**src/rtl/rtl_add_accumulator.sv**
```systemverilog
// Operand accumulator feeding a 16-bit ripple-carry adder.
// Groups of operands are summed and presented with a sticky carry/borrow flag.

module rtl_16bits_adder (
  input  logic [15:0] X,
  input  logic [15:0] Y,
  input  logic        cin,
  output logic [15:0] S,
  output logic        C
);

  logic [16:0] carry;

  assign carry[0] = cin;

  // One full-adder cell per bit, carry rippling upward.
  genvar i;
  generate
    for (i = 0; i < 16; i++) begin : g_fa
      assign S[i] = X[i] ^ Y[i] ^ carry[i];
      assign carry[i+1] = (X[i] & Y[i]) |
                          (X[i] & carry[i]) |
                          (Y[i] & carry[i]);
    end
  endgenerate

  assign C = carry[16];

endmodule

module rtl_add_accumulator #(
  parameter int CNT_W = 8
) (
  input  logic             clk,
  input  logic             rst_n,
  input  logic             in_valid,
  output logic             in_ready,
  input  logic [15:0]      in_data,
  input  logic             in_sub,
  input  logic             in_last,
  output logic             out_valid,
  input  logic             out_ready,
  output logic [15:0]      out_sum,
  output logic             out_ovf,
  output logic [CNT_W-1:0] out_count
);

  localparam logic [0:0] ST_ACC  = 1'b0;
  localparam logic [0:0] ST_HOLD = 1'b1;

  localparam logic [CNT_W-1:0] CNT_MAX = '1;
  localparam logic [CNT_W-1:0] CNT_ONE =
    {{(CNT_W-1){1'b0}}, 1'b1};

  logic [0:0]       state_q, state_d;
  logic [15:0]      acc_q, acc_d;
  logic             ovf_q, ovf_d;
  logic [CNT_W-1:0] cnt_q, cnt_d;
  logic [15:0]      sum_q, sum_d;
  logic             oovf_q, oovf_d;
  logic [CNT_W-1:0] ocnt_q, ocnt_d;

  logic [15:0] add_y;
  logic [15:0] add_s;
  logic        add_c;
  logic        add_flag;
  logic        in_fire;
  logic        out_fire;

  // Subtraction is acc + ~data + 1; a missing carry is a borrow.
  assign add_y = in_sub ? ~in_data : in_data;

  rtl_16bits_adder u_adder (
    .X   (acc_q),
    .Y   (add_y),
    .cin (in_sub),
    .S   (add_s),
    .C   (add_c)
  );

  assign add_flag  = in_sub ? ~add_c : add_c;
  assign in_ready  = (state_q == ST_ACC);
  assign out_valid = (state_q == ST_HOLD);
  assign in_fire   = in_valid & in_ready;
  assign out_fire  = out_valid & out_ready;

  assign out_sum   = sum_q;
  assign out_ovf   = oovf_q;
  assign out_count = ocnt_q;

  // Next-state: accumulate on input handshake, clear on output handshake.
  always_comb begin
    state_d = state_q;
    acc_d   = acc_q;
    ovf_d   = ovf_q;
    cnt_d   = cnt_q;
    sum_d   = sum_q;
    oovf_d  = oovf_q;
    ocnt_d  = ocnt_q;
    unique case (1'b1)
      in_fire: begin
        acc_d = add_s;
        ovf_d = ovf_q | add_flag;
        cnt_d = (cnt_q == CNT_MAX) ?
                CNT_MAX : cnt_q + CNT_ONE;
        if (in_last) begin
          state_d = ST_HOLD;
          sum_d   = acc_d;
          oovf_d  = ovf_d;
          ocnt_d  = cnt_d;
        end
      end
      out_fire: begin
        state_d = ST_ACC;
        acc_d   = '0;
        ovf_d   = 1'b0;
        cnt_d   = '0;
      end
      default: ;
    endcase
  end

  // State and result registers.
  always_ff @(posedge clk or negedge rst_n) begin
    if (!rst_n) begin
      state_q <= ST_ACC;
      acc_q   <= '0;
      ovf_q   <= 1'b0;
      cnt_q   <= '0;
      sum_q   <= '0;
      oovf_q  <= 1'b0;
      ocnt_q  <= '0;
    end else begin
      state_q <= state_d;
      acc_q   <= acc_d;
      ovf_q   <= ovf_d;
      cnt_q   <= cnt_d;
      sum_q   <= sum_d;
      oovf_q  <= oovf_d;
      ocnt_q  <= ocnt_d;
    end
  end

endmodule

```
**config.mk**
```make
export PLATFORM = ihp-sg13g2
export DESIGN_NAME = rtl_add_accumulator
export DESIGN_NICKNAME = d
export VERILOG_FILES = /design/src/rtl/rtl_add_accumulator.sv
export SDC_FILE = /design/constraint.sdc
export NUM_CORES = 1
export LEC_CHECK = 0
export ABC_AREA = 0
export BUFFER_PORTS_ARGS = -buffer_cell sg13g2_buf_2
export CELL_PAD_IN_SITES_DETAIL_PLACEMENT = 1
export CELL_PAD_IN_SITES_GLOBAL_PLACEMENT = 2
export CORE_MARGIN = 20
export CORE_UTILIZATION = 41
export CTS_CLUSTER_SIZE = 8
export DETAILED_ROUTE_END_ITERATION = 12
export PLACE_DENSITY_LB_ADDON = 0.1
export SLEW_MARGIN = 10
export SYNTH_ARGS = -nofsm -noshare
export SYNTH_HDL_FRONTEND = slang
export SYNTH_SLANG_ARGS = --single-unit
```
**constraint.sdc**
```tcl
create_clock -name clk -period 4.9 [get_ports clk]
set_input_delay 0.49 -clock clk [delete_from_list [all_inputs] [get_ports clk]]
set_output_delay 0.49 -clock clk [all_outputs]
set_load 0.01 [all_outputs]
```
==> Word-level counts from Yosys, hierarchy flattened <==
Cells that the tools add are included.
Widths: inputs -> output; s select.
{ "op_classes": {"n_addsub": 1, "reduce_logical": 3, "eq_ne": 2, "bitwise": 118, "n_mux": 8} }
{ "op_table": {"columns": ["cell", "count"], "rows": [
  ["$and 1x1->1", 50],
  ["$or 1x1->1", 33],
  ["$pmux 16 s2", 1],
  ["$xor 1x1->1", 32],
  ["$mux 16", 1],
  ["$not 16->16", 1],
  ["$pmux 8 s2", 1],
  ["$add 8x1->8 const B", 1],
  ["$eq 8x8->1 const B", 1],
  ["$mux 8", 1],
  ["$pmux 1 s2", 2],
  ["$reduce_and 2->1", 2],
  ["$mux 1", 2],
  ["$ne 2x2->1 const B", 1],
  ["$not 1->1", 2],
  ["$reduce_bool 2->1", 1]
]} }
{ "totals": {"out_inout_bits": 27, "in_bits": 22, "elab_cells": 139, "reg_bits": 51} }

==> Logic depth before layout (Yosys ltp) <==
Gate-level depths: netlist of run 1.
{ "depth": {"depth_word": 54, "mapped_depth": 16, "mapped_depth_nobuf": 13} }

==> By module <==
A second synthesis of run 1 with hierarchy kept.
{ "hier_totals": {"hier_cells": 341, "hier_area_um2": 5475.0} }
{ "modules_own_cells": {"columns": ["module", "n_inst", "seq_area_each_um2", "cells_each", "area_each_um2"], "rows": [
  ["rtl_add_accumulator", 1, 2498.4, 206, 4078.1],
  ["rtl_16bits_adder", 1, 0.0, 135, 1396.9]
]} }

==> Least setup slack after synthesis of run 1 <==
OpenSTA, ideal clock, no wires.
{ "synth_timing": {"kind": "input to register", "from": "in in_sub", "to": "reg oovf_q, in the netlist out_ovf", "required_ps": 4762, "n_path_buf": 2, "setup_time_ps": 138, "t_arrival_ps": 2264, "cell_stages": 15, "setup_slack_ps": 2497, "path_cell_list": "buf_16 > xor2_1 > and2_1 > nor2_2 > nand3b_1 > o21ai_1 > o21ai_1 > nor4_2 > nor4_1 > or4_1 > buf_4 > a221oi_1 > nand2_1 > mux2_1 > a221oi_1"} }
{ "synth_via": {"elab_chain_cells": 52, "word_cells_on_any_way": 84, "cone_classes": "mux: 2; bitwise: 82"} }
{ "synth_lines": {"columns": ["element", "line", "source"], "rows": [
  ["start: declaration", "39", "input logic in_sub,"],
  ["$mux 16", "71", "assign add_y = in_sub ? ~in_data : in_data;"],
  ["$and 1x1->1", "21", "assign carry[i+1] = (X[i] & Y[i]) |"],
  ["$or 1x1->1", "21", null],
  ["$or 1x1->1", "22", "(X[i] & carry[i]) |"],
  ["$and 1x1->1", "22", null],
  ["$or 1x1->1", "21", null],
  ["$or 1x1->1", "22", null],
  ["$and 1x1->1", "22", null],
  ["(+36 left out)", null, null],
  ["$or 1x1->1", "21", null],
  ["$or 1x1->1", "22", null],
  ["$and 1x1->1", "22", null],
  ["$or 1x1->1", "21", null],
  ["$or 1x1->1", "22", null],
  ["$not 1->1", "81", "assign add_flag = in_sub ? ~add_c : add_c;"],
  ["$mux 1 *", "81", null],
  ["$or 1x1->1 *", "103", "ovf_d = ovf_q | add_flag;"],
  ["end signal: assignment", "139", "oovf_q <= oovf_d;"],
  ["end: declaration", "60", "logic oovf_q, oovf_d;"]
]} }
Every way passes the cells marked *; elsewhere a longest branch is shown, timed or not.
A chain may end at the register's enable or synchronous reset.

==> Worst setup path after layout of run 1 <==
Ends and elaborated chain as after synthesis.

==> results of run 1 <==
-- metal layers --
layer	global-route usage	vias up
Metal5	0	-
Metal4	0.001088	0
Metal3	0.1086	38
Metal2	0.1895	1706
Metal1	-	1947
-- critical path, stage by stage --
cell	delay, ns
sg13g2_buf_2	0.07
sg13g2_buf_1	0.16
sg13g2_buf_1	0.18
sg13g2_xor2_1	0.14
sg13g2_and2_1	0.13
sg13g2_nor2_2	0.07
sg13g2_nand3b_1	0.09
sg13g2_o21ai_1	0.19
sg13g2_o21ai_1	0.16
sg13g2_nor4_2	0.27
sg13g2_nor4_1	0.13
sg13g2_or4_1	0.30
sg13g2_a221oi_1	0.21
sg13g2_nand2_1	0.14
sg13g2_mux2_1	0.15
sg13g2_a221oi_1	0.08
-- cells in the mapped netlist (all sizes together) --
master	count	area (µm²)
o21ai	78	707.6
nand2	65	471.7
dfrbpq	51	2498
buf	45	495.3
a21oi	42	402.8
nor2	29	214.1
xnor2	26	377.4
inv	23	127.0
and2	20	181.4
a21o	19	241.3
nand2b	19	177.8
nor3	15	143.3
a22oi	11	119.3
xor2	11	159.7
a221oi	8	116.1
nor4	8	108.9
or2	8	72.58
mux2	7	127.0
nor2b	7	67.13
nand3	6	54.43
nand3b	6	76.20
and3	5	63.50
nand4	4	43.55
or4	4	58.06
or3	3	38.10
and4	2	29.03
-- cell usage in the layout, fill, tap and decap left out, types with 5 or more instances in the layout --
cell | netlist | final
sg13g2_or2_1 | 8 | 8
sg13g2_nor4_1 | 6 | 6
sg13g2_nand2b_1 | 18 | 18
sg13g2_xnor2_1 | 26 | 26
sg13g2_xor2_1 | 11 | 11
sg13g2_buf_1 | 31 | 44
sg13g2_and2_1 | 20 | 20
sg13g2_nor2_1 | 28 | 28
sg13g2_inv_1 | 22 | 27
sg13g2_mux2_1 | 7 | 7
sg13g2_a21o_1 | 19 | 19
sg13g2_nand3b_1 | 6 | 6
sg13g2_buf_4 | 5 | 9
sg13g2_a22oi_1 | 11 | 11
sg13g2_a21oi_1 | 38 | 38
sg13g2_a221oi_1 | 8 | 8
sg13g2_buf_2 | 4 | 48
sg13g2_and3_1 | 5 | 5
sg13g2_nand3_1 | 6 | 6
sg13g2_nand2_1 | 65 | 65
sg13g2_dfrbpq_1 | 51 | 51
sg13g2_nor2b_1 | 6 | 6
sg13g2_o21ai_1 | 78 | 78
sg13g2_nor3_1 | 14 | 14
-- flip-flops by register name, summed over array words and instances, names as in the netlist --
register,cells
out_valid,1
cnt_q,8
ovf_q,1
out_count,8
acc_q,16
out_sum,16
out_ovf,1
-- logic make-up after synthesis --
| family | share of synthesized area |
|---|---|
| AOI/OAI and AO/OA | 0.2213 |
| buffers and inverters | 0.08677 |
| muxes | 0.01771 |
| and+or+nand+nor | 0.2510 |
| DFF | 0.3484 |
| xor gates and xnor gates | 0.07488 |
-- path summary, 6_finish.rpt --
check / slack (ns) / end / start / cells past startpoint
max: 2.02 / out_ovf$_DFFE_PN0P_ / in_sub / 16
min: 0.28 / out_count[6]$_DFFE_PN0P_ / out_count[6]$_DFFE_PN0P_ / 2
max reg2reg: 2.21 / out_ovf$_DFFE_PN0P_ / acc_q[1]$_DFFE_PN0P_ / 14
min reg2reg: 0.28 / out_count[6]$_DFFE_PN0P_ / out_count[6]$_DFFE_PN0P_ / 2
max in group asynchronous: 3.66 / out_sum[10]$_DFFE_PN0P_ / rst_n / 4
min in group asynchronous: 0.44 / out_count[5]$_DFFE_PN0P_ / rst_n / 1
-- report_power, final --
group / internal [mW] / total [mW] / switching [mW]
Sequential: 0.761 / 0.847 / 0.0863
Clock: 0.0711 / 0.175 / 0.103
Combinational: 0.274 / 0.654 / 0.380
Total: 1.11 / 1.68 / 0.569
-- through the flow --
| step | instance area (µm²) | util | worst slack, ns |
|---|---|---|---|
| after global routing | 7590 | 0.4474 | 1.794 |
| after detailed placement | 7432 | 0.4381 | 1.822 |
| after CTS | 7590 | 0.4474 | 2.038 |
| after floorplan | 7172 | - | 2.497 |
| after global placement | 7432 | 0.4381 | 1.971 |
| final | 7590 | 0.4474 | 2.023 |
-- area by class of cell --
type                       instances  area [µm²]  share of cell area
multi-input combinational        403        4052              0.5338
sequential                        51        2498              0.3292
inverter                          23       127.0             0.01673
clock inverter                     5       27.22            0.003586
clock buffer                       9       130.6             0.01721
timing repair buffer              92       754.8             0.09945
==> run_summary.xml, run 1 <==
<?xml version="1.0" encoding="UTF-8"?>
<metrics>
  <group name="timing">
    <metric name="finalHoldWorstSlack" unit="ns">0.2843</metric>
    <metric name="max-slew-margin-rel" unit="">0.8744</metric>
    <metric name="hold_viol_final" unit="">0</metric>
    <metric name="pins_over_their_fanout_limit" unit="">0</metric>
    <metric name="rsz0062_at_grt" unit="">false</metric>
    <metric name="worst-slew-pin-transition" unit="ns">0.3148</metric>
    <metric name="setup_total_negative_slack" unit="ns">0</metric>
    <metric name="period_minus_slack" unit="ns">2.877</metric>
    <metric name="fmax" unit="MHz">347.5</metric>
    <metric name="setup_viol_count_final" unit="">0</metric>
    <metric name="final.period_utilization" unit="">0.5872</metric>
    <metric name="maxSlewViolCount" unit="">0</metric>
    <metric name="skew" unit="ns">0.01612</metric>
  </group>
  <group name="synth">
    <metric name="netlist_instances" unit="">522</metric>
    <metric name="synth_cell_types" unit="">37</metric>
    <metric name="synthesis.area" unit="µm²">7172</metric>
    <metric name="syn-num-nets" unit="">544</metric>
    <metric name="synthesized_area_divided_by_synthesized_cell_count" unit="µm²">13.74</metric>
    <metric name="seq_area_frac_synth" unit="">0.3484</metric>
    <metric name="synth_seq_cells" unit="">51</metric>
    <metric name="synth_warnings" unit="">1</metric>
  </group>
  <group name="hold_path">
    <metric name="worstHoldPathType" unit="">reg -&gt; reg</metric>
  </group>
  <group name="clock_tree">
    <metric name="clock_tree.root_cell" unit="">sg13g2_buf_4</metric>
    <metric name="tritoncts.num_buffers" unit="">9</metric>
    <metric name="clock_latency" unit="ns">0.24</metric>
    <metric name="tritoncts_clock_tree" unit="">built</metric>
    <metric name="cts.clk_slew.worst_paths" unit="ns">0.05</metric>
    <metric name="post_cts_hold_buffer_count" unit="">0</metric>
    <metric name="post_cts.resized_instances" unit="">0</metric>
    <metric name="clock_tree.buffer_depth" unit="">2</metric>
    <metric name="cts_htree_levels" unit="">3</metric>
    <metric name="clock-sinks" unit="">51</metric>
    <metric name="cts_setup_buffers" unit="">0</metric>
  </group>
  <group name="grt">
    <metric name="globalRoute.totalOverflow" unit="">0</metric>
    <metric name="first_global_vias" unit="">3891</metric>
    <metric name="grt_first_pass_wirelength" unit="µm">24830</metric>
    <metric name="maximum_number_of_pins_on_one_net_before_global_route_repair" unit="">9</metric>
    <metric name="antenna_found_initial" unit="">0</metric>
    <metric name="global_route_total_usage_across_every_layer" unit="">0.07244</metric>
  </group>
  <group name="detailed_routing">
    <metric name="dr_total_vias" unit="">3691</metric>
    <metric name="wl_metal3" unit="µm">6449</metric>
    <metric name="detailedRoute.firstIterationViolations" unit="">168</metric>
    <metric name="wl_metal4" unit="µm">188</metric>
    <metric name="drtAntennaViolNets" unit="">0</metric>
    <metric name="route.layer.metal2.wl" unit="µm">8691</metric>
    <metric name="drcViolationCount" unit="">0</metric>
    <metric name="detailedRoute.firstPassIterationCount" unit="">4</metric>
    <metric name="routed_wire_length_per_instance" unit="µm">26.29</metric>
    <metric name="wirelength" unit="µm">15330</metric>
    <metric name="detail_route.vias_per_cell" unit="">6.331</metric>
    <metric name="maxUsedRoutingLayer" unit="">Metal4</metric>
  </group>
  <group name="placement">
    <metric name="dp_hpwl" unit="µm">12120</metric>
    <metric name="finalWeightedCongestion" unit="">0.4931</metric>
    <metric name="numPlacedInstances" unit="">569</metric>
    <metric name="portBuffers" unit="">48</metric>
  </group>
  <group name="floorplan">
    <metric name="initial_core_util" unit="">0.4228</metric>
    <metric name="well_tap_count" unit="">0</metric>
    <metric name="floorplan.die_area" unit="µm²">29670</metric>
    <metric name="floorplan.rows" unit="">34</metric>
    <metric name="io_pins" unit="">49</metric>
    <metric name="fp.dieH" unit="µm">172.3</metric>
    <metric name="fp.dieW" unit="µm">172.3</metric>
    <metric name="design.core.area" unit="µm²">16960</metric>
  </group>
  <group name="final_layout">
    <metric name="design.final.nets" unit="">602</metric>
    <metric name="fill_cells" unit="">1264</metric>
    <metric name="drive_above_1_share" unit="">0.1166</metric>
    <metric name="final_cell_count_no_fill" unit="">583</metric>
    <metric name="layout-area-overhead-vs-synth" unit="%">5.818</metric>
    <metric name="antenna_cells" unit="">0</metric>
  </group>
  <group name="critical_path">
    <metric name="cp-end-kind" unit="">register</metric>
    <metric name="start_kind" unit="">primary input</metric>
    <metric name="critical_path_class" unit="">in -&gt; reg</metric>
    <metric name="critical_path_fanout_max" unit="">8</metric>
    <metric name="data_arrival_time_of_the_critical_path" unit="ns">2.97</metric>
    <metric name="crit_required" unit="ns">4.99</metric>
  </group>
  <group name="outcome">
    <metric name="run_status" unit="">finished, final reports clean</metric>
  </group>
  <group name="power">
    <metric name="cell_pwr_density" unit="nW/µm²">220.8</metric>
    <metric name="p_leak" unit="nW">558.2</metric>
    <metric name="vdd_drop_max" unit="mV">5.884</metric>
    <metric name="power.total" unit="mW">1.676</metric>
  </group>
  <group name="run">
    <metric name="reported_max_cap_violation_count" unit="">0</metric>
  </group>
</metrics>
Note: power is estimated with default switching activity, not from simulation.
==> run 2: changes to the inputs <==
CORE_UTILIZATION = 38   (was 41)
clock period = 2.7 ns   (was 4.9 ns; I/O delays follow)
==> run 2 against run 1 <==
Via count is 1.1% higher. Clock skew is 0.0077 ns lower. Critical path type is now reg -> reg. Critical path depth stayed put. Total power is 84% higher. Sequential share of layout area is 0.52 points lower. Largest cell class unchanged. Flip-flop and latch count stayed put. Utilization is 2.1 points lower. Die area is 6.0% higher.
==> run_summary.xml, run 2 (synthesis results as in run 1) <==
<?xml version="1.0" encoding="UTF-8"?>
<metrics>
  <group name="outcome">
    <metric name="run_status" unit="">finished, final reports clean</metric>
  </group>
  <group name="floorplan">
    <metric name="floorplan.die_area" unit="µm²">31470</metric>
    <metric name="io_pins" unit="">49</metric>
    <metric name="well_tap_count" unit="">0</metric>
    <metric name="design.core.area" unit="µm²">18100</metric>
    <metric name="initial_core_util" unit="">0.3963</metric>
    <metric name="fp.dieH" unit="µm">177.4</metric>
    <metric name="floorplan.rows" unit="">35</metric>
    <metric name="fp.dieW" unit="µm">177.4</metric>
  </group>
  <group name="timing">
    <metric name="fmax" unit="MHz">400.9</metric>
    <metric name="max-slew-margin-rel" unit="">0.7965</metric>
    <metric name="pins_over_their_fanout_limit" unit="">0</metric>
    <metric name="hold_viol_final" unit="">0</metric>
    <metric name="final.period_utilization" unit="">0.9237</metric>
    <metric name="rsz0062_at_grt" unit="">false</metric>
    <metric name="skew" unit="ns">0.008378</metric>
    <metric name="setup_viol_count_final" unit="">0</metric>
    <metric name="setup_total_negative_slack" unit="ns">0</metric>
    <metric name="period_minus_slack" unit="ns">2.494</metric>
    <metric name="finalHoldWorstSlack" unit="ns">0.1920</metric>
    <metric name="maxSlewViolCount" unit="">0</metric>
    <metric name="worst-slew-pin-transition" unit="ns">0.5102</metric>
  </group>
  <group name="run">
    <metric name="reported_max_cap_violation_count" unit="">0</metric>
  </group>
  <group name="final_layout">
    <metric name="design.final.nets" unit="">613</metric>
    <metric name="layout-area-overhead-vs-synth" unit="%">7.589</metric>
    <metric name="top_library_cells_by_usage_in_the_layout_fill_and_taps_aside" unit="">78 x sg13g2_o21ai_1, 64 x sg13g2_nand2_1, 51 x sg13g2_buf_1</metric>
    <metric name="antenna_cells" unit="">0</metric>
    <metric name="layout_commonest_cell" unit="">sg13g2_o21ai_1</metric>
    <metric name="drive_above_1_share" unit="">0.1296</metric>
  </group>
  <group name="power">
    <metric name="combPwrFrac" unit="">0.397</metric>
    <metric name="vdd_drop_max" unit="mV">5.525</metric>
    <metric name="swShare" unit="">0.3387</metric>
    <metric name="net-switching-power" unit="mW">1.045</metric>
    <metric name="share_clk_of_total_power" unit="">0.103</metric>
    <metric name="p_seq_frac" unit="">0.500</metric>
    <metric name="cell_pwr_density" unit="nW/µm²">399.7</metric>
    <metric name="p_leak" unit="nW">621.4</metric>
    <metric name="power_report.internal_total" unit="mW">2.039</metric>
  </group>
  <group name="detailed_routing">
    <metric name="routed_wire_length_per_instance" unit="µm">26.29</metric>
    <metric name="detailedRoute.firstIterationViolations" unit="">176</metric>
    <metric name="detail_route.vias_per_cell" unit="">6.285</metric>
    <metric name="drtAntennaViolNets" unit="">0</metric>
    <metric name="wirelength" unit="µm">15620</metric>
    <metric name="drcViolationCount" unit="">0</metric>
    <metric name="dr_total_vias" unit="">3733</metric>
    <metric name="detailedRoute.firstPassIterationCount" unit="">4</metric>
  </group>
  <group name="clock_tree">
    <metric name="cts.clk_slew.worst_paths" unit="ns">0.06</metric>
    <metric name="clock_tree.buffer_depth" unit="">2</metric>
    <metric name="tritoncts_clock_tree" unit="">built</metric>
    <metric name="clock_latency" unit="ns">0.24</metric>
    <metric name="clock-sinks" unit="">51</metric>
    <metric name="tritoncts.num_buffers" unit="">9</metric>
    <metric name="clock_tree.root_cell" unit="">sg13g2_buf_4</metric>
    <metric name="cts_htree_levels" unit="">3</metric>
  </group>
  <group name="placement">
    <metric name="finalWeightedCongestion" unit="">0.4862</metric>
    <metric name="dp_hpwl" unit="µm">12380</metric>
    <metric name="portBuffers" unit="">48</metric>
  </group>
  <group name="grt">
    <metric name="global_route_total_usage_across_every_layer" unit="">0.06806</metric>
    <metric name="first_global_vias" unit="">3987</metric>
    <metric name="maximum_number_of_pins_on_one_net_before_global_route_repair" unit="">9</metric>
    <metric name="grt_first_pass_wirelength" unit="µm">25340</metric>
    <metric name="globalRoute.totalOverflow" unit="">0</metric>
    <metric name="antenna_found_initial" unit="">0</metric>
  </group>
  <group name="critical_path">
    <metric name="start_kind" unit="">register</metric>
    <metric name="crit_required" unit="ns">2.83</metric>
    <metric name="cp-end-kind" unit="">register</metric>
    <metric name="data_arrival_time_of_the_critical_path" unit="ns">2.62</metric>
    <metric name="critical_path_fanout_max" unit="">6</metric>
    <metric name="critical_path_class" unit="">reg -&gt; reg</metric>
  </group>
  <group name="hold_path">
    <metric name="worstHoldPathType" unit="">in -&gt; reg</metric>
  </group>
</metrics>
## run 2: changes by cell type in the layout (fill, tap and decap cells not counted), moves of 2 or more
cell	before	now
sg13g2_buf_2	48	50
sg13g2_buf_4	9	11
sg13g2_buf_1	44	51
sg13g2_nor4_2	2	4
sg13g2_nor4_1	6	4
## run 2: final cells by class
cell class | instances | area, µm²
fillers | 1354 | 10380
multi-input cells | 403 | 4079
flip-flops and latches | 51 | 2500
repair buffers | 103 | 852.8
clock buffers | 9 | 130.6
inverters | 23 | 127.0
clock inverters | 5 | 27.22
## run 2: final timing paths
| path | startpoint | endpoint | slack, ns | depth (start not counted) |
|---|---|---|---|---|
| max in group asynchronous | rst_n | acc_q[0]$_DFFE_PN0P_ | 1.71 | 4 |
| max | acc_q[1]$_DFFE_PN0P_ | acc_q[14]$_DFFE_PN0P_ | 0.21 | 16 |
| min reg2reg | out_count[6]$_DFFE_PN0P_ | out_count[6]$_DFFE_PN0P_ | 0.29 | 2 |
| min | out_ready | out_valid$_DFFE_PN0P_ | 0.19 | 2 |
| max reg2reg | acc_q[1]$_DFFE_PN0P_ | acc_q[14]$_DFFE_PN0P_ | 0.21 | 16 |
| min in group asynchronous | rst_n | acc_q[13]$_DFFE_PN0P_ | 0.27 | 1 |
## run 2: layer usage
metal	vias to the layer above	track usage	wire [µm]
Metal3	32	0.1017	6566
Metal4	0	0	151
Metal1	1971	-	-
Metal5	-	0	0
Metal2	1730	0.1799	8899
## run 2: worst max-delay path, stage by stage (launching register included)
cell and delay, ns:
sg13g2_dfrbpq_2 0.23, sg13g2_buf_1 0.13, sg13g2_nor2b_1 0.08, sg13g2_nor3_1 0.14, sg13g2_a221oi_1 0.12, sg13g2_o21ai_1 0.06
sg13g2_buf_4 0.13, sg13g2_a21oi_2 0.08, sg13g2_nor4_2 0.19, sg13g2_nor4_2 0.12, sg13g2_buf_2 0.10, sg13g2_nor4_1 0.21
sg13g2_o21ai_1 0.10, sg13g2_a221oi_1 0.28, sg13g2_o21ai_1 0.12, sg13g2_and4_1 0.11, sg13g2_or4_1 0.19
## run 2: metrics by stage
stage          power, mW  setup slack [ns]  area, µm²  cells    util
2_1_floorplan      2.412            0.5174       7172    522       -
3_3_place_gp       2.718            0.1741       7477    574  0.4131
3_5_place_dp       2.755           0.01904       7477    574  0.4131
4_1_cts            3.083            0.1312       7635    588  0.4219
5_1_grt            3.304          0.005092       7717    594  0.4264
6_report           3.084            0.2059       7717    594  0.4264
## run 2: timing repair
item | CTS | global route
setup buffers | 0 | 6
hold buffers | 0 | 0
setup endpoints to repair | 0 | 5
resized for setup | 0 | 5
## run 2: power groups by stage
stage / Combinational (mW) / Sequential [mW] / Clock, mW
6_report: 1.22 / 1.54 / 0.319
5_1_grt: 1.37 / 1.57 / 0.360
4_1_cts: 1.21 / 1.54 / 0.334
3_5_place_dp: 1.20 / 1.56 / 0
3_3_place_gp: 1.17 / 1.55 / 0
2_1_floorplan: 0.920 / 1.49 / 0
